File: src/rtl/conv_mac_sequencer.sv
// Convolution window sequencer: streams TAPS operand pairs through an external pipelined
// multiplier and accumulates the products. Define CONV_MAC_SAT_EN to saturate instead of wrap.
module conv_mac_sequencer #(
  parameter int DATA_W      = 8,
  parameter int PROD_W      = 16,
  parameter int ACC_W       = 24,
  parameter int TAPS        = 9,
  parameter int MUL_LATENCY = 1
) (
  input  logic              clock,
  input  logic              aclr,
  input  logic              start,
  output logic              busy,
  input  logic              in_valid,
  output logic              in_ready,
  input  logic [DATA_W-1:0] in_a,
  input  logic [DATA_W-1:0] in_b,
  output logic [DATA_W-1:0] mul_dataa,
  output logic [DATA_W-1:0] mul_datab,
  input  logic [PROD_W-1:0] mul_result,
  output logic              acc_valid,
  input  logic              acc_ready,
  output logic [ACC_W-1:0]  acc_data,
  output logic              acc_ovf,
  output logic              done
);
  localparam int CNT_W = $clog2(TAPS + 1);

  typedef enum logic [1:0] {S_IDLE, S_ISSUE, S_DRAIN, S_OUTPUT} state_t;

  state_t              r_state, w_state_nxt;
  logic [CNT_W-1:0]    r_issue_cnt, r_recv_cnt;
  logic [MUL_LATENCY:0] r_vld_pipe;
  logic [ACC_W-1:0]    r_acc;
  logic                r_ovf, r_done;
  logic [DATA_W-1:0]   r_mul_a, r_mul_b;

  logic             w_hs, w_acc_en, w_last_issue, w_last_recv, w_accept, w_begin;
  logic [ACC_W:0]   w_sum;

  assign w_hs         = in_valid && (r_state == S_ISSUE);
  assign w_acc_en     = r_vld_pipe[MUL_LATENCY];
  assign w_last_issue = w_hs && (r_issue_cnt == CNT_W'(TAPS - 1));
  assign w_last_recv  = w_acc_en && (r_recv_cnt == CNT_W'(TAPS - 1));
  assign w_accept     = (r_state == S_OUTPUT) && acc_ready;
  assign w_begin      = (r_state == S_IDLE) && start;
  // One extra bit so the carry out of the accumulator is visible.
  assign w_sum        = {1'b0, r_acc} + {{(ACC_W + 1 - PROD_W){1'b0}}, mul_result};

  always_comb begin
    w_state_nxt = r_state;
    case (r_state)
      S_IDLE:   if (start)        w_state_nxt = S_ISSUE;
      S_ISSUE:  if (w_last_issue) w_state_nxt = S_DRAIN;
      S_DRAIN:  if (w_last_recv)  w_state_nxt = S_OUTPUT;
      S_OUTPUT: if (acc_ready)    w_state_nxt = S_IDLE;
      default:                    w_state_nxt = S_IDLE;
    endcase
  end

  always_ff @(posedge clock or posedge aclr) begin
    if (aclr) begin
      r_state     <= S_IDLE;
      r_issue_cnt <= '0;
      r_recv_cnt  <= '0;
      r_vld_pipe  <= '0;
      r_acc       <= '0;
      r_ovf       <= 1'b0;
      r_done      <= 1'b0;
      r_mul_a     <= '0;
      r_mul_b     <= '0;
    end else begin
      r_state    <= w_state_nxt;
      r_done     <= w_accept;
      // Slot i of the pipe tracks the operand pair registered i edges ago.
      r_vld_pipe <= {r_vld_pipe[MUL_LATENCY-1:0], w_hs};
      r_mul_a    <= w_hs ? in_a : '0;
      r_mul_b    <= w_hs ? in_b : '0;

      if (w_begin)   r_issue_cnt <= '0;
      else if (w_hs) r_issue_cnt <= r_issue_cnt + 1'b1;

      if (w_begin) begin
        r_recv_cnt <= '0;
        r_acc      <= '0;
        r_ovf      <= 1'b0;
      end else if (w_acc_en) begin
        r_recv_cnt <= r_recv_cnt + 1'b1;
        r_ovf      <= r_ovf | w_sum[ACC_W];
`ifdef CONV_MAC_SAT_EN
        if (w_sum[ACC_W] || r_ovf) r_acc <= '1;
        else                       r_acc <= w_sum[ACC_W-1:0];
`else
        r_acc <= w_sum[ACC_W-1:0];
`endif
      end
    end
  end

  assign busy      = (r_state != S_IDLE);
  assign in_ready  = (r_state == S_ISSUE);
  assign acc_valid = (r_state == S_OUTPUT);
  assign acc_data  = r_acc;
  assign acc_ovf   = r_ovf;
  assign done      = r_done;
  assign mul_dataa = r_mul_a;
  assign mul_datab = r_mul_b;
endmodule
File: config.mk
export PLATFORM = asap7
export DESIGN_NAME = conv_mac_sequencer
export DESIGN_NICKNAME = d
export VERILOG_FILES = /design/src/rtl/conv_mac_sequencer.sv
export SDC_FILE = /design/constraint.sdc
export NUM_CORES = 1
export LEC_CHECK = 0
export BUFFER_PORTS_ARGS = -buffer_cell BUFx2_ASAP7_75t_R
export CAP_MARGIN = 10
export CORE_UTILIZATION = 45
export CORNER = BC
export DETAILED_ROUTE_END_ITERATION = 10
export GPL_TIMING_DRIVEN = 1
export PLACE_DENSITY = 0.69
export SYNTH_ARGS = -nofsm -noshare
export SYNTH_HDL_FRONTEND = slang
export SYNTH_SLANG_ARGS = --single-unit
File: constraint.sdc
# times in ps, capacitances in fF
create_clock -name clock -period 795 [get_ports clock]
set_clock_uncertainty 10 [all_clocks]
set_input_delay 198.75 -clock clock [delete_from_list [all_inputs] [get_ports clock]]
set_output_delay 198.75 -clock clock [all_outputs]
set_load 1 [all_outputs]
File: asap7_excerpts/config.mk
# From asap7/config.mk (excerpt)
# A value set with ?= is a default, which the design's own settings replace.
export DONT_USE_CELLS          = *x1p*_ASAP7* *xp*_ASAP7*
export DONT_USE_CELLS          += SDF* ICG*
export PLACE_DENSITY ?= 0.60
export MIN_ROUTING_LAYER       ?= M2
export MIN_CLK_ROUTING_LAYER   ?= M4
export MAX_ROUTING_LAYER       ?= M7
File: asap7_excerpts/tech.lef
# From asap7/lef/asap7_tech_1x_201209.lef (excerpt)
LAYER M1
  TYPE ROUTING ;
  DIRECTION VERTICAL ;
  PITCH 0.036 ;
  WIDTH 0.018 ;
END M1
LAYER M2
  TYPE ROUTING ;
  DIRECTION HORIZONTAL ;
  WIDTH 0.018 ;
  PITCH 0.045 0.036 ;
END M2
LAYER M3
  TYPE ROUTING ;
  DIRECTION VERTICAL ;
  PITCH 0.036 ;
  WIDTH 0.018 ;
END M3
LAYER M4
  TYPE ROUTING ;
  DIRECTION HORIZONTAL ;
  PITCH 0.048 ;
  WIDTH 0.024 ;
END M4
LAYER M5
  TYPE ROUTING ;
  DIRECTION VERTICAL ;
  PITCH 0.048 ;
  WIDTH 0.024 ;
END M5
LAYER M6
  TYPE ROUTING ;
  DIRECTION HORIZONTAL ;
  PITCH 0.064 ;
  WIDTH 0.032 ;
END M6
LAYER M7
  TYPE ROUTING ;
  DIRECTION VERTICAL ;
  PITCH 0.064 ;
  WIDTH 0.032 ;
  TYPE ROUTING ;
  DIRECTION VERTICAL ;
END M7
# From asap7/lef/asap7sc7p5t_28_R_1x_220121a.lef (excerpt)
SITE asap7sc7p5t
  CLASS CORE ;
  SIZE 0.054 BY 0.270 ;
END asap7sc7p5t
File: asap7_excerpts/setRC.tcl
# From asap7/setRC.tcl (excerpt)
# Resistance in kohm and capacitance in fF, per um of wire. Final timing uses extracted values instead.
set_layer_rc -layer M2 -resistance 4.62311E-02 -capacitance 1.84542E-01
set_layer_rc -layer M3 -resistance 3.63251E-02 -capacitance 1.53955E-01
set_layer_rc -layer M4 -resistance 2.03083E-02 -capacitance 1.89434E-01
set_layer_rc -layer M5 -resistance 1.93005E-02 -capacitance 1.71593E-01
set_layer_rc -layer M6 -resistance 1.18619E-02 -capacitance 1.76146E-01
set_layer_rc -layer M7 -resistance 1.25311E-02 -capacitance 1.47030E-01
set_wire_rc -signal -resistance 3.23151E-02 -capacitance 1.73323E-01
set_wire_rc -clock -resistance 5.13971E-02 -capacitance 1.44549E-01
File: asap7_excerpts/cells.lib
/* Excerpt of the cell library that the flow read, with its values unchanged. It holds, for a
   selection of cell families, the type with the most total area after synthesis. Some cells of the
   worst setup path after synthesis are included. Delay tables are given for some arcs of that path,
   cut to the rows and columns near its slews and loads. Where several tables fit an arc's edges,
   the slowest sets its delay; tables that set no delay on this path are left out. The other tables
   are samples, cut to their first index points. Units and nominal conditions, the same in each
   file, are given once. Other cells, attributes and tables are omitted. */
/* asap7/lib/NLDM/asap7sc7p5t_AO_RVT_FF_nldm_211120.lib.gz */
library (asap7sc7p5t_AO_RVT_FF_nldm_211120) {
  delay_model : table_lookup;
  capacitive_load_unit (1,ff);
  leakage_power_unit : "1pW";
  time_unit : "1ps";
  voltage_unit : "1V";
  nom_temperature : 0;
  nom_voltage : 0.77;
  operating_conditions (PVT_0P77V_0C) {
    process : 1;
    temperature : 0;
    voltage : 0.77;
  }
  lu_table_template (delay_template_7x7_x1) {
    variable_1 : input_net_transition;
    variable_2 : total_output_net_capacitance;
  }
  cell (AO21x1_ASAP7_75t_R) {
    area : 0.08748;
    pin (Y) {
      direction : output;
      function : "(A1 * A2) + (B)";
      max_capacitance : 46.08;
      timing () {
        related_pin : "A1";
        timing_sense : positive_unate;
        timing_type : combinational;
        cell_fall (delay_template_7x7_x1) {
          index_1 ("10, 20");
          index_2 ("0.72, 1.44");
          values ( \
            "15.7496, 17.9323", \
            "18.6259, 20.8265" \
          );
        }
      }
    }
    pin (A1) {
      direction : input;
      capacitance : 0.620008;
      rise_capacitance : 0.620008;
      fall_capacitance : 0.611597;
    }
    pin (A2) {
      direction : input;
      capacitance : 0.634173;
      rise_capacitance : 0.634173;
      fall_capacitance : 0.634001;
    }
    pin (B) {
      direction : input;
      capacitance : 0.634463;
      rise_capacitance : 0.626818;
      fall_capacitance : 0.634463;
    }
  }
}
/* asap7/lib/NLDM/asap7sc7p5t_INVBUF_RVT_FF_nldm_220122.lib.gz */
library (asap7sc7p5t_INVBUF_RVT_FF_nldm_211120) {
  lu_table_template (delay_template_7x7_x1) {
    variable_1 : input_net_transition;
    variable_2 : total_output_net_capacitance;
  }
  cell (INVx1_ASAP7_75t_R) {
    area : 0.04374;
    pin (Y) {
      direction : output;
      function : "!A";
      max_capacitance : 46.08;
      timing () {
        related_pin : "A";
        timing_sense : negative_unate;
        timing_type : combinational;
        cell_fall (delay_template_7x7_x1) {
          index_1 ("20, 40");
          index_2 ("0.72, 1.44, 2.88");
          values ( \
            "7.4414, 10.1602, 14.3589", \
            "9.35102, 13.0167, 18.6943" \
          );
        }
      }
    }
    pin (A) {
      direction : input;
      capacitance : 0.683716;
      rise_capacitance : 0.683678;
      fall_capacitance : 0.683716;
    }
  }
}
/* asap7/lib/NLDM/asap7sc7p5t_OA_RVT_FF_nldm_211120.lib.gz */
library (asap7sc7p5t_OA_RVT_FF_nldm_211120) {
  lu_table_template (delay_template_7x7_x1) {
    variable_1 : input_net_transition;
    variable_2 : total_output_net_capacitance;
  }
  cell (OA211x2_ASAP7_75t_R) {
    area : 0.11664;
    pin (Y) {
      direction : output;
      function : "(A1 * B * C) + (A2 * B * C)";
      max_capacitance : 92.16;
      timing () {
        related_pin : "C";
        timing_sense : positive_unate;
        timing_type : combinational;
        when : "(A1 * A2 * B)";
        cell_fall (delay_template_7x7_x1) {
          index_1 ("5, 10, 20");
          index_2 ("1.44, 2.88");
          values ( \
            "27.1437, 30.0481", \
            "28.6706, 31.5883", \
            "31.9513, 34.8739" \
          );
        }
      }
    }
    pin (A1) {
      direction : input;
      capacitance : 0.541166;
      rise_capacitance : 0.536639;
      fall_capacitance : 0.541166;
    }
    pin (A2) {
      direction : input;
      capacitance : 0.570419;
      rise_capacitance : 0.570067;
      fall_capacitance : 0.570419;
    }
    pin (B) {
      direction : input;
      capacitance : 0.437017;
      rise_capacitance : 0.437017;
      fall_capacitance : 0.430291;
    }
    pin (C) {
      direction : input;
      capacitance : 0.447261;
      rise_capacitance : 0.447261;
      fall_capacitance : 0.439142;
    }
  }
}
/* asap7/lib/NLDM/asap7sc7p5t_SIMPLE_RVT_FF_nldm_211120.lib.gz */
library (asap7sc7p5t_SIMPLE_RVT_FF_nldm_250407) {
  lu_table_template (delay_template_7x7) {
    variable_1 : input_net_transition;
    variable_2 : total_output_net_capacitance;
  }
  cell (AND2x2_ASAP7_75t_R) {
    area : 0.08748;
    cell_leakage_power : 91.3895;
    leakage_power () {
      value : 91.3895;
    }
    pin (Y) {
      direction : output;
      function : "(A * B)";
      max_capacitance : 92.16;
    }
    pin (A) {
      direction : input;
      capacitance : 0.565527;
      rise_capacitance : 0.565527;
      fall_capacitance : 0.554236;
    }
    pin (B) {
      direction : input;
      capacitance : 0.577011;
      rise_capacitance : 0.576139;
      fall_capacitance : 0.577011;
    }
  }
  cell (AND4x1_ASAP7_75t_R) {
    area : 0.10206;
    pin (Y) {
      direction : output;
      function : "(A * B * C * D)";
      max_capacitance : 46.08;
      timing () {
        related_pin : "D";
        timing_sense : positive_unate;
        timing_type : combinational;
        cell_rise (delay_template_7x7) {
          index_1 ("5, 10");
          index_2 ("0.72, 1.44");
          values ( \
            "21.5407, 24.4278", \
            "22.1376, 25.022" \
          );
        }
      }
    }
    pin (A) {
      direction : input;
      capacitance : 0.65759;
      rise_capacitance : 0.656388;
      fall_capacitance : 0.65759;
    }
    pin (B) {
      direction : input;
      capacitance : 0.613859;
      rise_capacitance : 0.613859;
      fall_capacitance : 0.603316;
    }
    pin (C) {
      direction : input;
      capacitance : 0.612111;
      rise_capacitance : 0.612111;
      fall_capacitance : 0.600632;
    }
    pin (D) {
      direction : input;
      capacitance : 0.630056;
      rise_capacitance : 0.630056;
      fall_capacitance : 0.617848;
    }
  }
  cell (FAx1_ASAP7_75t_R) {
    area : 0.20412;
    pin (CON) {
      direction : output;
      function : "(!A * !B) + (!A * !CI) + (!B * !CI)";
      max_capacitance : 46.08;
      timing () {
        related_pin : "CI";
        timing_sense : negative_unate;
        timing_type : combinational;
        when : "(!A * B)";
        cell_rise (delay_template_7x7) {
          index_1 ("5, 10");
          index_2 ("1.44, 2.88, 5.76");
          values ( \
            "17.357, 24.9282, 39.8634", \
            "18.8075, 26.4331, 41.4159" \
          );
        }
      }
    }
    pin (SN) {
      direction : output;
      function : "(A * B * !CI) + (A * !B * CI) + (!A * B * CI) + (!A * !B * !CI)";
      max_capacitance : 46.08;
    }
    pin (A) {
      direction : input;
      capacitance : 2.04328;
      rise_capacitance : 2.04328;
      fall_capacitance : 2.0414;
    }
    pin (B) {
      direction : input;
      capacitance : 2.24198;
      rise_capacitance : 2.23871;
      fall_capacitance : 2.24198;
    }
    pin (CI) {
      direction : input;
      capacitance : 1.65129;
      rise_capacitance : 1.64904;
      fall_capacitance : 1.65129;
    }
  }
  cell (XNOR2x2_ASAP7_75t_R) {
    area : 0.16038;
    cell_leakage_power : 154.365;
    leakage_power () {
      value : 154.365;
    }
    pin (Y) {
      direction : output;
      function : "(A * B) + (!A * !B)";
      max_capacitance : 92.16;
    }
    pin (A) {
      direction : input;
      capacitance : 1.08224;
      rise_capacitance : 1.07583;
      fall_capacitance : 1.08224;
    }
    pin (B) {
      direction : input;
      capacitance : 1.01434;
      rise_capacitance : 1.01434;
      fall_capacitance : 0.918217;
    }
  }
  cell (XOR2x2_ASAP7_75t_R) {
    area : 0.16038;
    pin (Y) {
      direction : output;
      function : "(A * !B) + (!A * B)";
      max_capacitance : 92.16;
      timing () {
        related_pin : "B";
        timing_sense : non_unate;
        timing_type : combinational;
        cell_rise (delay_template_7x7) {
          index_1 ("5, 10");
          index_2 ("1.44, 2.88, 5.76");
          values ( \
            "23.7563, 26.3745, 30.8549", \
            "25.3921, 28.0178, 32.4869" \
          );
        }
      }
    }
    pin (A) {
      direction : input;
      capacitance : 0.995826;
      rise_capacitance : 0.918719;
      fall_capacitance : 0.995826;
    }
    pin (B) {
      direction : input;
      capacitance : 1.08174;
      rise_capacitance : 1.08174;
      fall_capacitance : 1.0752;
    }
  }
}
/* asap7/lib/NLDM/asap7sc7p5t_SEQ_RVT_FF_nldm_220123.lib */
library (asap7sc7p5t_SEQ_RVT_FF_nldm_220123) {
  power_lut_template (passive_power_template_7x1) {
    variable_1 : input_transition_time;
  }
  cell (DFFASRHQNx1_ASAP7_75t_R) {
    area : 0.37908;
    leakage_power () {
      value : 190.671;
    }
    pin (QN) {
      direction : output;
      function : "IQN";
      max_capacitance : 46.08;
    }
    pin (CLK) {
      direction : input;
      capacitance : 0.503152;
      rise_capacitance : 0.503152;
      fall_capacitance : 0.502958;
      internal_power () {
        when : "(!D * !RESETN * !SETN * !QN)";
        rise_power (passive_power_template_7x1) {
          index_1 ("5, 10");
          values ( \
            "0.3345, 0.32966" \
          );
        }
      }
    }
    pin (D) {
      direction : input;
      capacitance : 0.623429;
      rise_capacitance : 0.623429;
      fall_capacitance : 0.620511;
    }
    pin (RESETN) {
      direction : input;
      capacitance : 0.802909;
      rise_capacitance : 0.802909;
      fall_capacitance : 0.800303;
    }
    pin (SETN) {
      direction : input;
      capacitance : 1.16446;
      rise_capacitance : 1.16211;
      fall_capacitance : 1.16446;
    }
    ff (IQN,IQNN) {
      clear : "!SETN";
      clocked_on : "CLK";
      next_state : "!D";
      preset : "!RESETN";
    }
  }
}
# Yosys cells after proc, flatten, opt, wreduce, memory -nomap -nowiden
# Cells that the tools add are included.
[word_totals] ff_bits=54 input_bits=37 elab_cells=47
[op_classes] add_sub_neg=3 n_eq_ne=9 mux=15 n_bitwise=1 n_reduce_logical=10
[ops] operator="two-way mux 24 bit" n=2
[ops] operator="adder 24 x 16 -> 25 bit" n=1
[ops] operator="two-way mux 4 bit" n=4
[ops] operator="two-way mux 8 bit" n=2
[ops] operator="adder 4 x 1 -> 4 bit (second input constant)" n=2
[ops] operator="== test 4 bit (second input constant)" n=2
[ops] operator="two-way mux 2 bit" n=4
[ops] operator="case mux 2 bit (4 select lines)" n=1
[ops] operator="nonzero test 2 bit" n=3
[ops] operator="logical AND 1 bit" n=5
[ops] operator="== test 2 bit (second input constant)" n=2
[ops] operator="inequality test 2 x 1 -> 1 bit (second input constant)" n=2
[ops] operator="inequality test 2 bit (second input constant)" n=2
[ops] operator="AND reduction 4 bit" n=1
[ops] operator="== test 2 x 1 -> 1 bit (second input constant)" n=1
[ops] operator="logical NOT 2 bit" n=1
[ops] operator="two-way mux 1 bit" n=2
[ops] operator="bitwise OR 1 bit" n=1

# Logic depth before layout (Yosys ltp)
[logic_depth] word_depth=5 depth_mapped=11 ltp_nobuf=11

# Least setup slack after synthesis
# Ideal clock, no wire load.
[synth_path] kind="input-to-reg" startpoint="input mul_result[0]" endpoint="register r_acc[12], in the netlist acc_data[12]" arrival_ps=392.5 required_time_ps=770.3 path_slack_ps=377.7 path_stages=10 path_buffers=0 path_cell_list="AND2x2 FAx1 INVx1 OA211x2 OA31x2 AO21x2 AO21x1 XOR2x2 AND4x1 AO21x1"
[synth_between] elab_chain_len=3
[synth_rtl] element="start: declaration" line="20" source="input logic [PROD_W-1:0] mul_result,"
[synth_rtl] element="adder 24 x 16 -> 25 bit" line="48" source="assign w_sum = {1'b0, r_acc} + {{(ACC_W + 1 - PROD_W){1'b0}}, mul_result};"
[synth_rtl] element="two-way mux 24 bit" line="87" source="end else if (w_acc_en) begin"
[synth_rtl] element="two-way mux 24 bit" line="83" source="if (w_begin) begin"
[synth_rtl] element="end signal: assignment" line="94" source="r_acc <= w_sum[ACC_W-1:0];"
[synth_rtl] element="end: declaration" line="34" source="logic [ACC_W-1:0] r_acc;"
# Every way passes these cells. The select of a mux whose other input is x is not followed.
# A chain may end at the register's enable or synchronous reset.

# Final worst setup path
# Ends and elaborated chain as after synthesis.

# The excerpt's cells in the synthesized netlist
[synth_cell_usage] cell_type="DFFASRHQNx1" n=54 area_um2=20.470
[synth_cell_usage] cell_type="AND2x2" n=45 area_um2=3.937
[synth_cell_usage] cell_type="XNOR2x2" n=23 area_um2=3.689
[synth_cell_usage] cell_type="INVx1" n=44 area_um2=1.925
[synth_cell_usage] cell_type="AO21x1" n=14 area_um2=1.225
[synth_cell_usage] cell_type="OA211x2" n=7 area_um2=0.816
[synth_cell_usage] cell_type="XOR2x2" n=5 area_um2=0.802
[synth_cell_usage] cell_type="AND4x1" n=2 area_um2=0.204
[synth_cell_usage] cell_type="FAx1" n=1 area_um2=0.204
[synth_cell_usage] cell_type="other types (33)" n=174 area_um2=17.875
[synth_cell_usage] cell_type="total" n=369 area_um2=51.147

# Slew, load and delay along the worst setup path after synthesis
# Ideal clock, no wire load.
[synth_launch] kind="input-to-reg" port_arrival_ps=198.8
[synth_arcs] cell_type="AND2x2" pins="B -> Y" edges="fall -> fall" in_slew_ps=0.0 load_fF=1.65 cell_delay_ps=12.6
[synth_arcs] cell_type="FAx1" pins="CI -> CON" edges="fall -> rise" in_slew_ps=7.8 load_fF=1.60 cell_delay_ps=19.0
[synth_arcs] cell_type="INVx1" pins="A -> Y" edges="rise -> fall" in_slew_ps=34.3 load_fF=1.39 cell_delay_ps=12.0
[synth_arcs] cell_type="OA211x2" pins="C -> Y" edges="fall -> fall" in_slew_ps=14.7 load_fF=2.51 cell_delay_ps=32.4
[synth_arcs] cell_type="OA31x2" pins="A3 -> Y" edges="fall -> fall" in_slew_ps=14.0 load_fF=1.25 cell_delay_ps=18.6
[synth_arcs] cell_type="AO21x2" pins="A1 -> Y" edges="fall -> fall" in_slew_ps=9.2 load_fF=3.78 cell_delay_ps=22.4
[synth_arcs] cell_type="AO21x1" pins="A1 -> Y" edges="fall -> fall" in_slew_ps=13.8 load_fF=1.08 cell_delay_ps=17.9
[synth_arcs] cell_type="XOR2x2" pins="B -> Y" edges="fall -> rise" in_slew_ps=8.9 load_fF=1.71 cell_delay_ps=25.5
[synth_arcs] cell_type="AND4x1" pins="D -> Y" edges="rise -> rise" in_slew_ps=9.8 load_fF=0.63 cell_delay_ps=21.7
[synth_arcs] cell_type="AO21x1" pins="B -> Y" edges="rise -> rise" in_slew_ps=10.2 load_fF=0.62 cell_delay_ps=11.6
[synth_capture] arrival_ps=392.5 required_time_ps=770.3 path_slack_ps=377.7

==> out/metrics.cfg <==
[grt]
grt_pass1_vias = 3604
grtUsageTotal = 0.0776
overflow = 0
grt_max_degree = 55
grt_first_pass_wirelength_mm = 1.66

[synthesis]
synthFlopType = DFFASRHQNx1
yosysWarnings = 1
ys_seq_area_frac = 0.400
synth.ff_latch_count = 54
ys_types = 42
syn_inst = 369
ys_async_sr_fraction = 1.00
syn_avg_cell_area_um2 = 0.139
netlist_area_um2 = 51.1

[critical_path]
crit_required_ps = 817
worst_setup_path_start_kind = input port
cp-startpoint = mul_result[0]
path_common_cell = AO21x1
reg2reg_from = r_vld_pipe[1]
critPathSlowestCell = OA211x2
cp_cell_sequence = BUFx2 -> AND2x2 -> FAx1 -> INVx1 -> OA211x2 -> OA31x2 -> AO21x2 -> AO21x1 -> XOR2x2 -> AND4x1 -> AO21x1
reg2reg_slack_ps = 501
r2r-end = acc_data[23]
worst-setup-path-type = input port to register
r2r_cells = 3
max_stage_delay_ps = 33
cp.arrival_ps = 418
critPathCapture = acc_data[12]
critPathMaxFanout = 5
cp-end-kind = register

[route]
wl_m2_um = 362
via_per_inst = 6.26
dr.pass1.iters = 4
num_vias = 3633
drcViolationCount = 0
drt-wirelength-per-cell_um = 1.70
route.m3.wl_um = 481
ant_nets = 0
drt_iter0_drc = 79
route.m4.wl_um = 112
drt-total-wl_um = 985

[clocking]
clock_sinks = 54
cts_setup_buffers = 0
insertion_delay_ps = 45
path_clk_slew_ps = 37
cts_buffers = 5
clockBufferDepth = 2
cts_resized = 0
cts_hold_buf = 0
cts_root_buffer = BUFx2
cts_tree = done
ctsHtreeMaxLevel = 2

[place]
port_buffers = 81
dp_hpwl_um = 748
gp_congestion = 0.521
pre_cts_ws_ps = 352

[flow_run]
max-cap-violations = 0

[worst_hold_path]
min-delay-start = r_vld_pipe[0]
hold_class = register to register

[pwr]
ir_worst_vdd_mv = 0.980
switching_share = 0.358
power.internal_uw = 103
p_clk_frac = 0.322
powerDensity_mw_per_mm2 = 2610
p_sw_uw = 57.8
pwr-share-seq = 0.425
combinationalPowerShare = 0.253
p_leak_nw = 33.6

[sta]
rsz0062_at_grt = false
fin_tns_setup_ps = 0
setup_ws_ps = 399
final_hold_viol_count = 0
slew_viol_final = 0
max_freq_mhz = 2520
setup_violations = 0
fin_crit_sh = 0.498
tightest_slew_ps = 201
slew_headroom = 0.373
fin_crit_ps = 396

[die]
core_um2 = 111
start_util = 0.459
die_w_um = 12.7
ios = 82
dieHeight_um = 12.7
die_area_um2 = 160
std_cell_rows = 39

[finish]
antenna_cells = 0
syn2layout_area_growth_pct = 20.7
final_nets = 539
layout_common_cells = 86 x BUFx2, 54 x DFFASRHQNx1, 54 x TIEHIx1, 45 x AND2x2, 44 x INVx1
layout_commonest_cell = BUFx2
final_core_util = 0.554
layout-drive-gt1-share = 0.440

[status]
status = complete, no violations

-- synthesized netlist by cell type (7+ instances only) --
master	number	area, um^2
DFFASRHQNx1	54	20.5
AND3x1	23	2.01
XNOR2x2	23	3.69
OAI21x1	16	1.87
AO21x1	14	1.22
OR2x2	16	1.40
AO22x1	8	1.05
OA211x2	7	0.816
OA21x2	11	1.12
NAND2x1	10	0.875
AND2x2	45	3.94
INVx1	44	1.92
BUFx2	9	0.656
OR3x1	19	1.66
NOR2x1	7	0.612
INVx2	10	0.583
-- power groups by stage --
stage	Sequential [mW]	Clock, mW	Combinational [mW]
after floorplan	0.0704	0	0.0307
after global placement	0.0705	0	0.0405
after detailed placement	0.0706	0	0.0408
after CTS	0.0685	0.0530	0.0410
after global routing	0.0688	0.0560	0.0428
final	0.0685	0.0520	0.0409
-- kinds of logic after synthesis --
group	count (synthesis)	share of synthesized area
flip-flops	54	0.400
XOR/XNOR	32	0.101
adder cells (fa/ha/maj)	3	0.00912
AND/OR/NAND/NOR	133	0.237
buffers and inverters	66	0.0667
AO/OA/AOI/OAI	80	0.184
other	1	0.000855
-- routing by layer --
metal | vias to the layer above | part of all wire | track usage
M7 | - | 0 | 0
M6 | 0 | 0 | 0
M5 | 0 | 0.027 | 0.0205
M4 | 32 | 0.11 | 0.0402
M3 | 197 | 0.49 | 0.157
M2 | 1976 | 0.37 | 0.163
M1 | 1428 | - | -
-- metrics by stage --
| stage | hold slack (ps) | std cells | power [mW] | area [um^2] |
|---|---|---|---|---|
| 3_5_place_dp | 21.3 | 572 | 0.111 | 61.0 |
| 6_report | 21.7 | 580 | 0.161 | 61.7 |
| 2_1_floorplan | 20.8 | 422 | 0.101 | 53.5 |
| 3_3_place_gp | 21.0 | 572 | 0.111 | 61.0 |
| 5_1_grt | 23.2 | 580 | 0.168 | 61.7 |
| 4_1_cts | 21.9 | 580 | 0.163 | 61.7 |
-- how the worst min path moves through the flow --
stage                                to  slack (ps)  depth (start not counted)
after floorplan           r_vld_pipe[1]          21                          1
after CTS                 r_vld_pipe[1]          22                          1
after detailed placement  r_vld_pipe[1]          21                          1
after global routing      r_vld_pipe[1]          23                          1
final                     r_vld_pipe[1]          22                          1
after global placement    r_vld_pipe[1]          21                          1
-- sequential cells by signal (all words and copies together), names as in the netlist --
register	flops
acc_data	24
acc_ovf	1
done	1
mul_dataa	8
mul_datab	8
r_issue_cnt	4
r_recv_cnt	4
r_state	2
r_vld_pipe	2
-- area by class of cell --
cell class	instances	area [um^2]
fillers	639	49.7
multi-input cells	248	27.2
flip-flops and latches	54	20.5
repair buffers	82	5.99
inverters	56	2.67
tie cells	54	2.36
well taps	78	2.27
clock buffers	6	0.539
clock inverters	2	0.190
-- worst max-delay path, delay by kind of cell --
kind / cells / cell delay [ps]
compound gates: 5 / 107
buf+inv: 2 / 26
simple gates: 2 / 38
xor+xnor: 1 / 26
fa+ha+maj: 1 / 20
Power figures use the tool's default switching activity.
